==> config.mk <==
export PLATFORM = ihp-sg13g2
export DESIGN_NAME = truth_table_sweep_ctrl
export DESIGN_NICKNAME = d
export VERILOG_FILES = /design/src/rtl/truth_table_sweep_ctrl.sv
export SDC_FILE = /design/constraint.sdc
export NUM_CORES = 1
export LEC_CHECK = 0
export ABC_AREA = 1
export BUFFER_PORTS_ARGS = -buffer_cell sg13g2_buf_2
export CAP_MARGIN = 20
export CORE_MARGIN = 20
export CORE_UTILIZATION = 40
export DETAILED_ROUTE_END_ITERATION = 8
export PLACE_DENSITY = 0.59
export SYNTH_ARGS = -nofsm -noshare
export SYNTH_HDL_FRONTEND = slang
export SYNTH_SLANG_ARGS = --single-unit
==> constraint.sdc <==
create_clock -name clk -period 1 [get_ports clk]
set_input_delay 0.2 -clock clk [delete_from_list [all_inputs] [get_ports clk]]
set_output_delay 0.2 -clock clk [all_outputs]
set_load 0.02 [all_outputs]
==> src/rtl/truth_table_sweep_ctrl.sv <==
// ============================================================================
// Module      : truth_table_sweep_ctrl
// Description : Sweeps every input vector of a combinational function unit,
//               captures the F1/F2 truth tables and checks them against masks.
// Revision    : 1.0 - initial release
// ============================================================================
`default_nettype none

module truth_table_sweep_ctrl #(
    parameter int N_VARS     = 3,
    parameter int SETTLE_CYC = 2
) (
    input  wire logic                  clk,
    input  wire logic                  rst_n,
    input  wire logic                  start,
    input  wire logic                  abort,
    input  wire logic [(1<<N_VARS)-1:0] exp_f1,
    input  wire logic [(1<<N_VARS)-1:0] exp_f2,
    input  wire logic                  f1_in,
    input  wire logic                  f2_in,
    output logic [N_VARS-1:0]          vec_out,
    output logic                       busy,
    output logic                       done,
    output logic [(1<<N_VARS)-1:0]     tt_f1,
    output logic [(1<<N_VARS)-1:0]     tt_f2,
    output logic                       pass,
    output logic [N_VARS:0]            err_cnt
);

    localparam int                TW         = 1 << N_VARS;
    localparam logic [N_VARS-1:0] c_VEC_LAST = N_VARS'(TW - 1);
    localparam logic [N_VARS-1:0] c_VEC_ONE  = N_VARS'(1);
    localparam logic [N_VARS:0]   c_ERR_ONE  = (N_VARS + 1)'(1);
    localparam logic [3:0]        c_CNT_LAST = 4'(SETTLE_CYC - 1);

    typedef enum logic [1:0] {
        S_IDLE   = 2'd0,
        S_SETTLE = 2'd1,
        S_SAMPLE = 2'd2,
        S_DONE   = 2'd3
    } state_t;

    state_t          r_state;
    logic [3:0]      r_cnt;
    logic [TW-1:0]   r_exp_f1;
    logic [TW-1:0]   r_exp_f2;

    logic [TW-1:0]   w_tt_f1_nxt;
    logic [TW-1:0]   w_tt_f2_nxt;
    logic            w_mismatch;

    // Tables including the vector being sampled now, so pass can be judged
    // on the same edge that writes the last entry.
    always_comb begin
        w_tt_f1_nxt          = tt_f1;
        w_tt_f2_nxt          = tt_f2;
        w_tt_f1_nxt[vec_out] = f1_in;
        w_tt_f2_nxt[vec_out] = f2_in;
        w_mismatch           = (f1_in != r_exp_f1[vec_out]) ||
                               (f2_in != r_exp_f2[vec_out]);
    end

    always_ff @(posedge clk or negedge rst_n) begin
        if (!rst_n) begin
            r_state  <= S_IDLE;
            r_cnt    <= '0;
            r_exp_f1 <= '0;
            r_exp_f2 <= '0;
            vec_out  <= '0;
            busy     <= 1'b0;
            done     <= 1'b0;
            tt_f1    <= '0;
            tt_f2    <= '0;
            pass     <= 1'b0;
            err_cnt  <= '0;
        end else begin
            case (r_state)
                S_IDLE: begin
                    done <= 1'b0;
                    if (start && !abort) begin
                        r_exp_f1 <= exp_f1;
                        r_exp_f2 <= exp_f2;
                        tt_f1    <= '0;
                        tt_f2    <= '0;
                        err_cnt  <= '0;
                        pass     <= 1'b0;
                        vec_out  <= '0;
                        r_cnt    <= '0;
                        busy     <= 1'b1;
                        r_state  <= S_SETTLE;
                    end
                end
                S_SETTLE, S_SAMPLE: begin
                    if (abort) begin
                        vec_out <= '0;
                        r_cnt   <= '0;
                        busy    <= 1'b0;
                        tt_f1   <= '0;
                        tt_f2   <= '0;
                        err_cnt <= '0;
                        pass    <= 1'b0;
                        r_state <= S_IDLE;
                    end else if (r_state == S_SETTLE) begin
                        if (r_cnt == c_CNT_LAST) begin
                            r_state <= S_SAMPLE;
                        end else begin
                            r_cnt <= r_cnt + 4'd1;
                        end
                    end else begin
                        tt_f1 <= w_tt_f1_nxt;
                        tt_f2 <= w_tt_f2_nxt;
                        if (w_mismatch) begin
                            err_cnt <= err_cnt + c_ERR_ONE;
                        end
                        if (vec_out == c_VEC_LAST) begin
                            vec_out <= '0;
                            busy    <= 1'b0;
                            done    <= 1'b1;
                            pass    <= (w_tt_f1_nxt == r_exp_f1) &&
                                       (w_tt_f2_nxt == r_exp_f2);
                            r_state <= S_DONE;
                        end else begin
                            vec_out <= vec_out + c_VEC_ONE;
                            r_cnt   <= '0;
                            r_state <= S_SETTLE;
                        end
                    end
                end
                S_DONE: begin
                    done    <= 1'b0;
                    r_state <= S_IDLE;
                end
                default: begin
                    r_state <= S_IDLE;
                end
            endcase
        end
    end

endmodule

`default_nettype wire
==> impl_metrics.yaml <==
floorplan:
  coreArea_mm2: 0.0117
  start_util_pct: 42.0
  rows: 28
  die_x_um: 151
  ios: 48
  taps: 0
  die_h_um: 151
  die-area_mm2: 0.0228
yosys:
  ys_seq_elements: 48
  synth_top_cell_area_share_pct: 47.7
  ys_types: 26
  synthesis.nets: 381
  yosysMostFrequentCell: "nand2_1"
  synthFlopType: "dfrbpq_1"
  synthMuxAreaShare_pct: 2.21
  synth_top_area_cell: "dfrbpq_1"
  syn_area_per_cell_um2: 13.7
  ys.warnings.count: 1
  yosys-top-cells-count: "nand2_1, dfrbpq_1, inv_1, nor2_1, o21ai_1"
  synth_area_leaders: "dfrbpq_1, nand2_1, o21ai_1"
  yosys.area_share.simple_pct: 30.2
  synth_comb_area_leader: "simple AND/OR/NAND/NOR gates"
  synth-compound-area-share_pct: 12.2
  yosys.area_share.xor_xnor_pct: 1.18
  syn_area_mm2: 0.00493
  syn_inst: 359
  ys_seq_area_share_pct: 47.7
cts:
  clk_latency_ns: 0.23
  cts_made_buffers: 9
  cts_max_path_buffers: 2
  cts.sinks: 48
  hold_buffers: 0
  path_clk_slew_ns: 0.05
  tritoncts: "done"
  h-tree-depth: 3
  root_buffer: "buf_4"
sta:
  clock_skew_ns: 0.00671
  setup_viol: 13
  tightest_slew_ns: 0.244
  period_minus_slack_ns: 1.27
  drv_fanout: 0
  post-route-period-util_pct: 127
  hold_viol: 0
  setup_slack_ns: -0.274
  setup_tns_ns: -1.46
  fmax_mhz: 785
  slew_viol_final: 0
  rsz0062_at_grt: "true"
  slew_headroom_pct: 90.3
routing:
  routedWlPerCell_um: 20.7
  drcViolationCount: 0
  drt_wl_total_um: 11100
  drt_pre_antenna_iters: 4
  dr_wl_metal3_um: 5160
  avgViaCountPerCell: 5.16
  ant_nets: 0
  wl_metal4_um: 154
  drt_iter0_markers: 118
  num_vias: 2759
  wl_metal2_um: 5760
finish:
  instances_no_fill: 535
  drive_above_1_share_pct: 29.3
  n_antenna_cell: 0
  area_growth_pct: 36.9
  nFillCells: 714
  fin_nets: 552
worst_setup_path:
  cp-start-kind: "flip-flop"
  critical_path_class: "reg -> reg"
  worst_ep_arrival_time_ns: 1.40
  cp-end-kind: "flip-flop"
  crit_fanout: 7
  required_ns: 1.12
  r2r_end: "err_cnt[1]"
  r2r_cells: 11
  rr_startpoint: "vec_out[0]"
  ff2ff_setup_slack_ns: -0.27
placement:
  routabilityCongestion: 0.492
  dp_slack_ns: -0.236
  dp.cells: 497
  hpwl_um: 8640
  io_buffer_count: 47
worst_hold_path:
  hp-class: "in -> reg"
  hp-start: "exp_f1[4]"
  whs_path_depth: 3
  min_to: "r_exp_f1[4]"
global_routing:
  grt_pass1_wl_um: 17000
  grt_antenna_before_repair: 0
  gr-total-overflow: 0
  grt_pass1_vias: 2850
  gr-usage-all-layers_pct: 6.68
  grt_max_degree: 9
run_status:
  outcome: "finished with violations"
  failed_checks: "setup timing"
pwr:
  p_leak_nw: 339
  powerDensity_mw_per_mm2: 985
  ir_worst_vdd_mv: 14.0
run:
  cap_violations: 0
## timing repair
item	in CTS	in global routing
setup endpoints to repair	28	30
resized for setup	16	44
setup buffers	19	14
pin swaps	17	22
## through the flow
stage               hold WS [ns]  cell area (um2)  power (W)  utilization (%)
CTS                        0.129             6500    0.00639             55.4
floorplan                  0.284             4940    0.00453                -
global placement           0.282             6150    0.00542             52.4
global route               0.122             6760    0.00702             57.6
detailed placement         0.282             6150    0.00544             52.4
finish                     0.139             6760    0.00665             57.6
## cells by family (layout without fill, tap and decap cells)
group | count (synthesis) | after routing
buf+inv | 52 | 228
compound gates | 66 | 66
mux | 6 | 6
simple gates | 183 | 183
xor+xnor | 4 | 4
flops | 48 | 48
## final cells by class
type	count	area, um2	share of cell area [%]
sequential	48	2360	34.9
clock buffer	16	181	2.69
multi-input combinational	259	2430	36.0
timing repair buffer	167	1510	22.3
inverter	45	274	4.06
## report_power, final
group	total [W]	internal, W	switching, W
Combinational	0.00242	0.00113	0.00129
Clock	0.000842	0.000410	0.000433
Sequential	0.00339	0.00319	0.000199
Total	0.00665	0.00473	0.00192
## worst max-delay path by stage
stage / endpoint / cells past startpoint / startpoint / slack (ns)
CTS: pass / 12 / vec_out[0] / -0.23
global placement: pass / 12 / vec_out[0] / -0.24
global route: err_cnt[1] / 11 / vec_out[0] / -0.35
detailed placement: pass / 12 / vec_out[0] / -0.24
finish: err_cnt[1] / 11 / vec_out[0] / -0.27
floorplan: pass / 12 / vec_out[0] / -0.09
## worst max-delay path: stages, from the launching register on
cell and delay [ns]:
dfrbpq_2 0.25, inv_4 0.04, nor2_2 0.13, nand2_2 0.12, o21ai_1 0.14, nor2_2 0.07
nand3_1 0.06, nand2_2 0.06, nand2_2 0.06, buf_1 0.09, nand3_1 0.09, nand2_1 0.04
## layout by cell type (no fill, tap or decap), types with 3 or more instances in the layout
master	n
a21oi_1	18
a21oi_2	8
buf_1	105
buf_2	57
buf_4	12
buf_8	8
dfrbpq_1	43
dfrbpq_2	5
inv_1	35
inv_2	7
inv_4	3
mux2_1	6
nand2_1	63
nand2_2	32
nand2b_1	9
nand3_1	17
nor2_1	26
nor2_2	21
nor2b_1	4
nor3_1	4
o21ai_1	39
xnor2_1	4
## per-layer routing
| metal | vias up | track usage, % | part of all wire (%) |
|---|---|---|---|
| Metal1 | 1532 | - | - |
| Metal2 | 1197 | 15.4 | 52 |
| Metal3 | 30 | 11.7 | 47 |
| Metal4 | 0 | 0 | 1.4 |
| Metal5 | - | 0 | 0 |
## state kept, by name, summed over array words and instances (netlist names)
signal	count
busy	1
done	1
err_cnt	4
pass	1
r_cnt	4
r_exp_f1	8
r_exp_f2	8
r_state	2
tt_f1	8
tt_f2	8
vec_out	3
No activity file was read; power rests on OpenSTA's default activity.
